<file path="src/rtl/fp_pkg.sv">
// Shared constants and helpers for the fp32mult datapath and its pipeline registers.
package fp_pkg;

  localparam int unsigned FP32_W = 32;

  // Ceiling log2 for elaboration-time width calculations.
  function automatic int unsigned clog2(input int unsigned v);
    int unsigned r;
    r = 0;
    for (int unsigned i = 0; i < 32; i++) begin
      if ((64'd1 << i) < 64'(v)) r = i + 1;
    end
    return r;
  endfunction

endpackage

</file>
<file path="src/rtl/pipe_stage.sv">
// One data+valid pipeline register; load wins over clear, data only moves on load.
module pipe_stage #(
  parameter int unsigned WIDTH = 32
) (
  input  logic             clk,
  input  logic             rst_n,
  input  logic             load_i,
  input  logic             clear_i,
  input  logic [WIDTH-1:0] data_i,
  output logic [WIDTH-1:0] data_o,
  output logic             vld_o,
  output logic             vld_d_o
);

  logic [WIDTH-1:0] data_q, data_d;
  logic             vld_q, vld_d;

  // Next-state: capture on load, drop valid on clear, otherwise hold.
  always_comb begin
    data_d = data_q;
    vld_d  = vld_q;
    if (load_i) begin
      data_d = data_i;
      vld_d  = 1'b1;
    end else if (clear_i) begin
      vld_d = 1'b0;
    end
  end

  // State register with asynchronous clear.
  always_ff @(posedge clk or negedge rst_n) begin
    if (!rst_n) begin
      data_q <= '0;
      vld_q  <= 1'b0;
    end else begin
      data_q <= data_d;
      vld_q  <= vld_d;
    end
  end

  assign data_o  = data_q;
  assign vld_o   = vld_q;
  assign vld_d_o = vld_d;

endmodule

</file>
<file path="src/rtl/elastic_pipereg.sv">
// Elastic valid/ready register chain with bubble collapse, global stall and flush.
module elastic_pipereg
  import fp_pkg::*;
#(
  parameter int unsigned WIDTH  = FP32_W,
  parameter int unsigned STAGES = 3,
  parameter int unsigned CNT_W  = clog2(STAGES + 1)
) (
  input  logic             clk,
  input  logic             rst,
  input  logic             en,
  input  logic             clr,
  input  logic [WIDTH-1:0] in_data,
  input  logic             in_valid,
  output logic             in_ready,
  output logic [WIDTH-1:0] out_data,
  output logic             out_valid,
  input  logic             out_ready,
  output logic [CNT_W-1:0] occupancy
);

  logic [WIDTH-1:0]  data_q [STAGES];
  logic [STAGES-1:0] vld_q;
  logic [STAGES-1:0] vld_d;
  logic [STAGES-1:0] adv;
  logic [STAGES-1:0] load;
  logic [STAGES-1:0] clear;
  logic              move;
  logic              flush;
  logic [CNT_W-1:0]  occ_q, occ_d;

  // Advance chain from the output back, then per-stage load/clear strobes.
  always_comb begin
    adv      = '0;
    load     = '0;
    clear    = '0;
    move     = en & ~clr;
    flush    = en & clr;
    in_ready = 1'b0;

    adv[STAGES-1] = out_ready;
    for (int i = int'(STAGES) - 2; i >= 0; i--) begin
      adv[i] = ~vld_q[i+1] | adv[i+1];
    end

    in_ready = move & rst & (~vld_q[0] | adv[0]);
    load[0]  = in_valid & in_ready;
    for (int i = 1; i < int'(STAGES); i++) begin
      load[i] = move & (~vld_q[i] | adv[i]) & vld_q[i-1];
    end

    for (int i = 0; i < int'(STAGES); i++) begin
      clear[i] = flush | (move & adv[i] & ~load[i]);
    end
  end

  // Register stages; stage 0 takes the upstream payload, the rest take their predecessor.
  for (genvar g = 0; g < int'(STAGES); g++) begin : g_stage
    logic [WIDTH-1:0] stage_in;
    if (g == 0) begin : g_head
      assign stage_in = in_data;
    end else begin : g_body
      assign stage_in = data_q[g-1];
    end

    pipe_stage #(
      .WIDTH(WIDTH)
    ) u_stage (
      .clk     (clk),
      .rst_n   (rst),
      .load_i  (load[g]),
      .clear_i (clear[g]),
      .data_i  (stage_in),
      .data_o  (data_q[g]),
      .vld_o   (vld_q[g]),
      .vld_d_o (vld_d[g])
    );
  end

  // Occupancy tracks the popcount of the valid bits as they will be after this edge.
  always_comb begin
    occ_d = '0;
    for (int i = 0; i < int'(STAGES); i++) begin
      occ_d = occ_d + CNT_W'(vld_d[i]);
    end
  end

  // Occupancy register.
  always_ff @(posedge clk or negedge rst) begin
    if (!rst) begin
      occ_q <= '0;
    end else begin
      occ_q <= occ_d;
    end
  end

  assign occupancy = occ_q;
  assign out_data  = data_q[STAGES-1];
  assign out_valid = en & ~clr & vld_q[STAGES-1];

endmodule

</file>
<file path="config.mk">
export PLATFORM = ihp-sg13g2
export DESIGN_NAME = elastic_pipereg
export DESIGN_NICKNAME = d
export VERILOG_FILES = /design/src/rtl/fp_pkg.sv /design/src/rtl/pipe_stage.sv /design/src/rtl/elastic_pipereg.sv
export SDC_FILE = /design/constraint.sdc
export NUM_CORES = 1
export LEC_CHECK = 0
export BUFFER_PORTS_ARGS = -buffer_cell sg13g2_buf_2
export CORE_ASPECT_RATIO = 0.6
export CORE_MARGIN = 30
export CORE_UTILIZATION = 40
export DETAILED_ROUTE_END_ITERATION = 12
export GPL_TIMING_DRIVEN = 0
export MAX_ROUTING_LAYER = Metal4
export RECOVER_POWER = 50
export SLEW_MARGIN = 0
export SYNTH_ARGS = -nofsm -noshare
export SYNTH_HDL_FRONTEND = slang
export SYNTH_HIERARCHICAL = 1
export SYNTH_SLANG_ARGS = --single-unit
</file>
<file path="constraint.sdc">
create_clock -name clk -period 2.1 [get_ports clk]
set_input_delay 0 -clock clk [delete_from_list [all_inputs] [get_ports clk]]
set_output_delay 0 -clock clk [all_outputs]
set_load 0.01 [all_outputs]
</file>
==> results of run 1 <==
cell type report:
class	count	area (µm²)	share of cell area
sequential	101	4950	0.512
multi-input combinational	121	2020	0.209
timing repair buffer	131	1310	0.136
clock buffer	17	749	0.0776
buffer	12	544	0.0564
clock inverter	11	59.9	0.00620
inverter	5	27.2	0.00282
worst max path at each step:
stage	start	end	slack [ns]	cells past startpoint
5_1_grt	rst	occupancy[0]	0.37	11
2_1_floorplan	g_stage[2].u_stage/vld_o	occupancy[0]	0.95	8
3_3_place_gp	rst	occupancy[0]	-0.08	7
4_1_cts	rst	occupancy[0]	0.48	11
6_report	g_stage[2].u_stage/vld_o	occupancy[0]	0.56	9
3_5_place_dp	rst	occupancy[0]	0.19	11
metal layers:
layer   wire length, µm  GRT usage  vias to the layer above  part of all wire
Metal3             6150     0.0801                       22              0.48
Metal1                -          -                     1232                 -
Metal2             6650      0.102                     1021              0.51
Metal5                0          -                        -                 0
Metal4              120          0                        0            0.0093
state kept, by name, summed over array words and instances (netlist names):
signal and flops:
g_stage.u_stage/data_o 96, occupancy 2, g_stage.u_stage/vld_o 3
through the flow:
step                      area, µm²  instances  power (mW)  TNS, ns
after global placement         8200        312        4.02  -0.0816
after floorplan                7540        239        3.78        0
after CTS                      9720        398        5.83        0
after detailed placement       8390        338        4.04        0
after global routing           9660        398        5.94        0
final                          9660        398        5.73        0
report_power, final:
| part | switching (mW) | internal, mW | total, mW |
|---|---|---|---|
| Combinational | 0.183 | 0.367 | 0.551 |
| Sequential | 0.162 | 3.30 | 3.46 |
| Clock | 0.567 | 1.15 | 1.72 |
worst min-delay path, cell delays in order:
cell and delay, ns:
buf_2 0.06, and2_1 0.08, inv_1 0.03, a21o_1 0.14
cell families (layout without fill, tap and decap cells):
family / Yosys count / in the layout
multiplexers: 96 / 96
XOR/XNOR: 2 / 2
flip-flops: 101 / 101
AND/OR/NAND/NOR: 16 / 16
AO/OA/AOI/OAI: 7 / 7
buffers and inverters: 17 / 176
synth_stat cells, drive strengths merged, types with 2 or more instances:
| cell | instances | share of area |
|---|---|---|
| mux2 | 96 | 0.23 |
| xnor2 | 2 | 0.0039 |
| nor2b | 2 | 0.0034 |
| a21o | 3 | 0.0051 |
| inv | 5 | 0.0036 |
| nand2 | 2 | 0.0019 |
| buf | 12 | 0.072 |
| dfrbpq | 101 | 0.66 |
| and3 | 2 | 0.0034 |
| nor2 | 4 | 0.0039 |
| a21oi | 3 | 0.0036 |
| and2 | 2 | 0.0024 |
repair_timing:
action / 4_1_cts / 5_1_grt
setup endpoints to repair: 0 / 0
setup buffers: 0 / 0
hold endpoints to repair: 32 / 0
hold buffers: 32 / 0
==> flow_metrics.py, run 1 <==
metrics = {
    "sta": {
        "clock.fmax_ghz": 0.648,
        "rsz0062_at_grt": "no",
        "timing.final.crit_period_ns": 1.54,
        "slew_headroom": 0.892,
        "worst_pin_slew_ns": 0.271,
        "slew_viol_final": 0,
        "finClkSkew_ns": 0.00482,
        "hold_viol": 0,
        "fin_hold_ws_ns": 0.0735,
        "layout_setup_ws_ns": 0.558,
        "drv_fanout": 1,
        "fin_crit_sh": 0.734,
        "setup_viol": 0,
    },
    "power": {
        "p_leak_nw": 658,
        "peakVddDrop_uv": 8940,
        "power_density_nw_per_um2": 593,
    },
    "cells_and_area": {
        "final_util": 0.517,
        "syn2layout_area_growth_pct": 28.1,
        "fill_cells": 964,
        "final_common_cell": "dfrbpq_1",
        "final_cell_mix": "101 x dfrbpq_1, 87 x mux2_1, 61 x buf_1",
        "drive_gt1_frac": 0.196,
        "n_antenna_cell": 0,
        "final_nets": 427,
    },
    "clock_network": {
        "numClockSinks": 101,
        "cts_tree": "done",
        "clk_pin_slew_worst_paths_ns": 0.03,
        "clockBufferDepth": 2,
        "htree_levels": 4,
        "post_cts_resized": 0,
        "cts_made_buffers": 17,
        "cts_root_buffer": "buf_8",
        "clk_latency_ns": 0.29,
    },
    "setup_path": {
        "cp-start-kind": "flip-flop",
        "cp_top_family": "simple AND/OR/NAND/NOR gates",
        "reg2reg_to": "occupancy[0]",
        "cp_cell_sequence": "nor2b_2 -> nand3_1 -> and4_1 -> buf_16 -> buf_16 -> buf_1 -> a21o_1 -> xnor2_1 -> xnor2_1",
        "cpPeakStageDelay_ns": 0.21,
        "rr_worst_depth": 9,
        "path_class": "reg2reg",
        "slowest_stage": "dfrbpq_1",
        "crit_arrival_ns": 1.71,
        "cp_data_required_time_ns": 2.26,
        "reg2reg_from": "g_stage[2].u_stage/vld_o",
        "r2r_slack_ns": 0.56,
        "endpoint_kind": "flip-flop",
        "critPathMaxFanout": 8,
        "worst-path-buf-inv": 3,
    },
    "yosys": {
        "synthFlopType": "dfrbpq_1",
        "synth_comb_area_leader": "multiplexers",
        "yosys_warnings": 6,
        "synth_compound_area_frac": 0.00987,
        "synth_nets": 277,
        "syn_inst": 239,
        "yosys.area_share.simple": 0.0209,
        "synth_xor_area_frac": 0.00385,
        "syn_avg_cell_area_um2": 31.5,
        "ys_ff_latch": 101,
        "ys_seq_area_frac": 0.656,
        "synth_mux_area_frac": 0.233,
        "yosys.cell_types.count": 18,
        "syn-cell-area_um2": 7540,
    },
    "worst_hold_path": {
        "hold_depth": 4,
        "hold_class": "in2reg",
        "whs_endpoint": "g_stage[1].u_stage/vld_o",
        "hold_start": "en",
    },
    "place": {
        "dp_slack_ns": 0.187,
        "gp_congestion": 0.629,
        "io_buffers": 73,
        "dp_hpwl_um": 9750,
    },
    "global_route": {
        "grt-ovfl-total": 0,
        "antenna_found_initial": 0,
        "grt_max_degree": 17,
        "track_usage": 0.0622,
        "grt_pass1_wl_um": 19600,
        "grt_pass1_vias": 2709,
    },
    "status": {
        "violations": "max-fanout violations",
        "status": "finished, violations left",
    },
    "floorplan": {
        "rows": 28,
        "io_pins": 74,
        "fp.dieH_um": 166,
        "die_w_um": 237,
        "nWellTaps": 0,
        "die-area_um2": 39500,
        "core_region_area_um2": 18700,
        "initial_core_util": 0.403,
    },
    "drt": {
        "drt-pass1-iter-count": 4,
        "drtIter0Drc": 119,
        "via_per_inst": 5.72,
        "wl_per_cell_um": 32.4,
        "wirelength_um": 12900,
        "vias": 2275,
        "drc": 0,
        "ant_nets": 0,
    },
    "run": {
        "cap_violations": 0,
    },
}
(Power assumes the default switching activity.)
==> run 2: changes to the inputs <==
==> constraint.sdc (replaced) <==
create_clock -name clk -period 1.4 [get_ports clk]
set_input_delay 0 -clock clk [delete_from_list [all_inputs] [get_ports clk]]
set_output_delay 0 -clock clk [all_outputs]
set_load 0.01 [all_outputs]
==> run 2 against run 1 <==
Compared with the run above:
- the flow still finishes with violations (max-fanout violations)
- clock skew down 0.00092 ns
- flip-flop and latch count stayed put
- first-iteration DRC count up 3.4%
- worst hold slack worse by 0.0018 ns
- non-clock buffer count is 4 higher
- maximum frequency up 16%
- register-to-register slack worse by 0.48 ns
- cell count rose by 1.0%
- utilization rose by 0.28 points
- critical path type unchanged
- critical endpoint unchanged
==> flow_metrics.py, run 2 (synthesis gave the netlist of run 1 again) <==
metrics = {
    "status": {
        "status": "finished, violations left",
        "violations": "max-fanout violations",
    },
    "drt": {
        "drt-pass1-iter-count": 3,
        "ant_nets": 0,
        "vias": 2275,
        "drc": 0,
        "wl_per_cell_um": 32.4,
        "drtIter0Drc": 123,
        "wirelength_um": 13000,
        "via_per_inst": 5.66,
    },
    "power": {
        "p_total_mw": 8.60,
        "power_density_nw_per_um2": 886,
        "internal_power_mw": 7.23,
        "p_seq_frac": 0.603,
        "swShare": 0.159,
        "p_leak_nw": 656,
        "clock_power_share": 0.300,
        "peakVddDrop_uv": 13400,
        "comb_power_share": 0.097,
        "switchingPower_mw": 1.37,
    },
    "setup_path": {
        "cp-start-kind": "flip-flop",
        "endpoint_kind": "flip-flop",
        "r2r_slack_ns": 0.07,
        "reg2reg_to": "occupancy[0]",
        "rr_worst_depth": 9,
        "crit_arrival_ns": 1.49,
        "worstSetupStartpoint": "g_stage[2].u_stage/vld_o",
        "setup.worst_path.end": "occupancy[0]",
        "cp_data_required_time_ns": 1.57,
        "critPathMaxFanout": 8,
        "path_class": "reg2reg",
        "reg2reg_from": "g_stage[2].u_stage/vld_o",
    },
    "clock_network": {
        "clockBufferDepth": 2,
        "clk_latency_ns": 0.29,
        "htree_levels": 4,
        "cts_root_buffer": "buf_8",
        "numClockSinks": 101,
        "clk_pin_slew_worst_paths_ns": 0.03,
        "cts_tree": "done",
        "cts_made_buffers": 17,
    },
    "place": {
        "gp_congestion": 0.629,
        "dp_hpwl_um": 9750,
        "io_buffers": 73,
    },
    "floorplan": {
        "fp.dieH_um": 166,
        "nWellTaps": 0,
        "die-area_um2": 39500,
        "initial_core_util": 0.403,
        "rows": 28,
        "io_pins": 74,
        "core_region_area_um2": 18700,
        "die_w_um": 237,
    },
    "sta": {
        "timing.final.crit_period_ns": 1.33,
        "hold_viol": 0,
        "setup_viol": 0,
        "fin_crit_sh": 0.948,
        "slew_headroom": 0.892,
        "finClkSkew_ns": 0.00390,
        "drv_fanout": 1,
        "clock.fmax_ghz": 0.754,
        "slew_viol_final": 0,
        "worst_pin_slew_ns": 0.271,
    },
    "cells_and_area": {
        "final_nets": 431,
        "final_util": 0.519,
        "final_common_cell": "dfrbpq_1",
        "drive_gt1_frac": 0.216,
        "syn2layout_area_growth_pct": 28.8,
        "largest_register_ffs": 96,
        "n_antenna_cell": 0,
        "final_cell_mix": "100 x dfrbpq_1, 87 x mux2_1, 59 x buf_1",
    },
    "worst_hold_path": {
        "hold_class": "in2reg",
        "hold_start": "en",
    },
    "run": {
        "cap_violations": 0,
    },
    "global_route": {
        "grt-ovfl-total": 0,
        "grt_use_metal3": 0.0801,
        "grt_pass1_vias": 2709,
        "grt_max_degree": 17,
        "grt_use_metal2": 0.102,
        "grt_util_metal4": 0,
        "grt_pass1_wl_um": 19600,
        "busiest_layer": "Metal2",
        "antenna_found_initial": 0,
        "track_usage": 0.0622,
    },
}
[run 2: cell types whose count changed in the layout (fill, tap and decap cells not counted), sizes merged]
cell / delta
buf: +4
[run 2: how the worst min path moves through the flow]
stage	end	slack, ns	depth (start not counted)
detailed placement	g_stage[0].u_stage/data_o[7]	0.19	2
CTS	g_stage[1].u_stage/vld_o	0.06	4
global route	g_stage[1].u_stage/vld_o	0.06	4
global placement	g_stage[0].u_stage/data_o[7]	0.19	2
floorplan	in_ready	0.07	1
finish	g_stage[1].u_stage/vld_o	0.07	4
[run 2: stage by stage]
step / worst slack [ns] / hold WS [ns] / setup TNS [ns] / cells / cell area, µm²
global placement: -0.782 / 0.189 / -31.81 / 312 / 8200
floorplan: 0.247 / 0.0748 / 0 / 239 / 7540
CTS: 0.0284 / 0.0605 / 0 / 399 / 9740
finish: 0.0735 / 0.0717 / 0 / 402 / 9710
detailed placement: -0.513 / 0.190 / -8.45 / 338 / 8390
global route: -0.0233 / 0.0584 / -0.0355 / 402 / 9710
[run 2: final cells by class]
class	instances	area (µm²)
fillers	961	8980
clock inverters	11	59.9
plain buffers	12	544
inverters	5	27.2
clock buffers	17	749
repair buffers	135	1360
multi-input cells	121	2020
flip-flops and latches	101	4950
[run 2: repair_timing]
action                                 in CTS  in global routing
pin swaps                                   0                  1
setup buffers                               1                  3
hold buffers                               32                  0
endpoints found under the hold margin      32                  0
setup endpoints to repair                  14                  5
resized for setup                           5                  4
[run 2: per-layer routing]
| metal | wire length (µm) | up-vias |
|---|---|---|
| Metal5 | 0 | - |
| Metal1 | - | 1238 |
| Metal3 | 6190 | 12 |
| Metal4 | 61 | 0 |
| Metal2 | 6770 | 1025 |
[run 2: power groups by stage]
stage / logic, mW / clock network (mW) / registers, mW
2_1_floorplan: 0.469 / 0 / 5.20
6_report: 0.831 / 2.58 / 5.19
3_5_place_dp: 0.837 / 0 / 5.23
4_1_cts: 0.898 / 2.65 / 5.20
5_1_grt: 0.919 / 2.74 / 5.25
3_3_place_gp: 0.808 / 0 / 5.22
[run 2: critical path, stage by stage, from the launching register on]
cell and delay [ns]:
dfrbpq_2 0.20, nor2b_2 0.13, nand3_1 0.12, and4_2 0.15, buf_16 0.09, buf_16 0.07
buf_4 0.10, a21o_1 0.14, xnor2_1 0.10, xnor2_1 0.10
==> run 3: changes to the inputs <==
--- a/config.mk
+++ b/config.mk
@@ -5,7 +5,9 @@
 export SDC_FILE = /design/constraint.sdc
 export NUM_CORES = 1
 export LEC_CHECK = 0
+export ABC_AREA = 1
 export BUFFER_PORTS_ARGS = -buffer_cell sg13g2_buf_2
+export CAP_MARGIN = 20
 export CORE_ASPECT_RATIO = 0.6
 export CORE_MARGIN = 30
 export CORE_UTILIZATION = 40
==> run 3 against run 2 <==
Compared with the run above:
- the flow still finishes with violations (max-fanout violations)
- worst hold slack gained 0.0045 ns
- maximum frequency grew 2.5%
- register-to-register slack gained 0.03 ns
- sequential share of layout area shrank 6.3 points
- highest routed layer unchanged
==> flow_metrics.py, run 3 <==
metrics = {
    "status": {
        "status": "finished, violations left",
        "violations": "max-fanout violations",
    },
    "setup_path": {
        "r2r_slack_ns": 0.11,
        "reg2reg_to": "occupancy[0]",
        "path_class": "reg2reg",
        "crit_arrival_ns": 1.46,
        "endpoint_kind": "flip-flop",
        "cp_data_required_time_ns": 1.57,
        "cp-start-kind": "flip-flop",
        "worstSetupStartpoint": "g_stage[2].u_stage/vld_o",
        "reg2reg_from": "g_stage[2].u_stage/vld_o",
        "critPathMaxFanout": 8,
        "rr_worst_depth": 11,
        "setup.worst_path.end": "occupancy[0]",
    },
    "yosys": {
        "yosys_warnings": 6,
        "synth_top_area_frac": 0.561,
        "synth_nets": 489,
        "synth_most_common_cell": "nand2_2",
        "syn_inst": 451,
        "ys_ff_latch": 101,
        "syn_avg_cell_area_um2": 19.6,
        "ys_seq_area_frac": 0.561,
        "synthFlopType": "dfrbpq_1",
        "syn-cell-area_um2": 8830,
        "synthTopCellsByCount": "174 x nand2_2, 125 x nand2_1, 101 x dfrbpq_1, 12 x buf_16",
        "yosys.area.top_type": "dfrbpq_1",
        "synth.area.top_cells": "dfrbpq_1 56%, nand2_2 21%, nand2_1 10%",
        "yosys.cell_types.count": 16,
    },
    "sta": {
        "finClkSkew_ns": 0.00363,
        "slew_viol_final": 0,
        "worst_pin_slew_ns": 0.302,
        "hold_viol": 0,
        "setup_viol": 0,
        "clock.fmax_ghz": 0.773,
        "slew_headroom": 0.879,
        "finalSetupTns_ns": 0,
        "drv_fanout": 1,
        "fin_crit_sh": 0.924,
        "rsz0062_at_grt": "no",
        "timing.final.crit_period_ns": 1.29,
    },
    "global_route": {
        "antenna_found_initial": 0,
        "grt-ovfl-total": 0,
        "grt_max_degree": 17,
        "grt_pass1_vias": 3625,
        "grt_pass1_wl_um": 24800,
        "track_usage": 0.0692,
    },
    "floorplan": {
        "io_pins": 74,
        "fp.dieH_um": 175,
        "nWellTaps": 0,
        "die-area_um2": 44100,
        "die_w_um": 252,
        "initial_core_util": 0.406,
        "core_region_area_um2": 21700,
        "rows": 30,
    },
    "power": {
        "p_leak_nw": 769,
        "power_density_nw_per_um2": 771,
        "peakVddDrop_uv": 11600,
    },
    "cells_and_area": {
        "stdcell_area_um2": 11100,
        "final_common_cell": "nand2_2",
        "drive_gt1_frac": 0.431,
        "final_nets": 649,
        "largest_register_ffs": 96,
        "syn2layout_area_growth_pct": 25.3,
        "n_antenna_cell": 0,
        "final_cell_mix": "176 x nand2_2, 123 x nand2_1, 101 x dfrbpq_1",
    },
    "drt": {
        "drt-metal2-wl_um": 8720,
        "wl_per_cell_um": 25.7,
        "via_per_inst": 5.19,
        "drt-pass1-iter-count": 4,
        "drc": 0,
        "ant_nets": 0,
        "route.metal3.wl_um": 7130,
        "wirelength_um": 15900,
        "vias": 3218,
        "wl_metal4_um": 91,
        "drtIter0Drc": 155,
    },
    "worst_hold_path": {
        "hold_class": "in2reg",
    },
    "clock_network": {
        "cts_tree": "done",
        "numClockSinks": 101,
        "clk_pin_slew_worst_paths_ns": 0.03,
        "htree_levels": 4,
        "clockBufferDepth": 2,
        "clk_latency_ns": 0.30,
        "cts_root_buffer": "buf_8",
        "cts_made_buffers": 17,
    },
    "run": {
        "cap_violations": 0,
    },
    "place": {
        "dp_hpwl_um": 12500,
        "place_area_um2": 9740,
        "io_buffers": 73,
        "gp_congestion": 0.602,
    },
}
[run 3: cell types whose count changed after synthesis, sizes merged, moves of 2 or more]
cell / change
inv: +9
o21ai: +2
nand2: +297
mux2: -96
nand3: +2
buf: +9
nor2b: -2
a21o: -3
and3: -2
a21oi: -2
[run 3: how the worst min path moves through the flow]
stage / start / endpoint / slack, ns / cells past startpoint
floorplan: rst / g_stage[0].u_stage/data_o[0] / 0.1 / 0
global route: en / g_stage[2].u_stage/vld_o / 0.08 / 6
global placement: in_data[29] / g_stage[0].u_stage/data_o[29] / 0.18 / 3
finish: in_valid / g_stage[0].u_stage/data_o[29] / 0.08 / 6
CTS: out_ready / g_stage[2].u_stage/vld_o / 0.05 / 6
detailed placement: in_data[29] / g_stage[0].u_stage/data_o[29] / 0.17 / 3
[run 3: cell families (layout without fill, tap and decap cells)]
| kind of cell | after synthesis | count (layout) | synth area share |
|---|---|---|---|
| AOI/OAI and AO/OA | 4 | 4 | 0.00411 |
| buffers and inverters | 35 | 204 | 0.105 |
| xor gates and xnor gates | 2 | 2 | 0.00329 |
| DFF | 101 | 101 | 0.561 |
| and+or+nand+nor | 309 | 309 | 0.327 |
[run 3: cell type report]
class | instances | area (µm²)
Timing Repair Buffer | 141 | 1410
Fill cell | 1186 | 10700
Clock inverter | 11 | 59.9
Multi-Input combinational cell | 315 | 2970
Inverter | 14 | 171
Buffer | 21 | 757
Clock buffer | 17 | 749
Sequential cell | 101 | 4950
[run 3: metal layers]
metal,share of wire,vias to the layer above,global-route usage
Metal1,-,1777,-
Metal2,0.55,1413,0.119
Metal5,0,-,-
Metal4,0.0057,0,0
Metal3,0.45,28,0.0843
[run 3: report_power, final]
group	switching [mW]	internal, mW	total [mW]
sequential	0.255	4.77	5.02
clock	0.852	1.73	2.59
combinational	0.446	0.475	0.920
[run 3: worst max-delay path: stages, from the launching register on]
cell and delay [ns]:
dfrbpq_1 0.19, inv_2 0.05, nor2_2 0.06, a21oi_1 0.08, and2_1 0.12, buf_16 0.10
inv_16 0.04, buf_16 0.07, buf_2 0.15, nand2_1 0.13, inv_1 0.08, xnor2_1 0.09
[run 3: what timing repair did]
item,4_1_cts,5_1_grt
hold buffers,32,0
hold endpoints to repair,32,0
pin swaps,0,2
setup endpoints to repair,11,10
setup buffers,0,2
resized for setup,8,5
[run 3: per-stage QoR]
step	hold slack [ns]	power (mW)	setup slack [ns]	cells	utilization
final	0.0761	8.53	0.106	620	0.509
after global routing	0.0784	8.84	0.00242	620	0.509
after CTS	0.0501	8.65	0.0180	618	0.511
after detailed placement	0.174	5.99	-0.577	559	0.449
after global placement	0.175	5.93	-0.802	524	0.437
after floorplan	0.0970	5.58	0.267	451	-
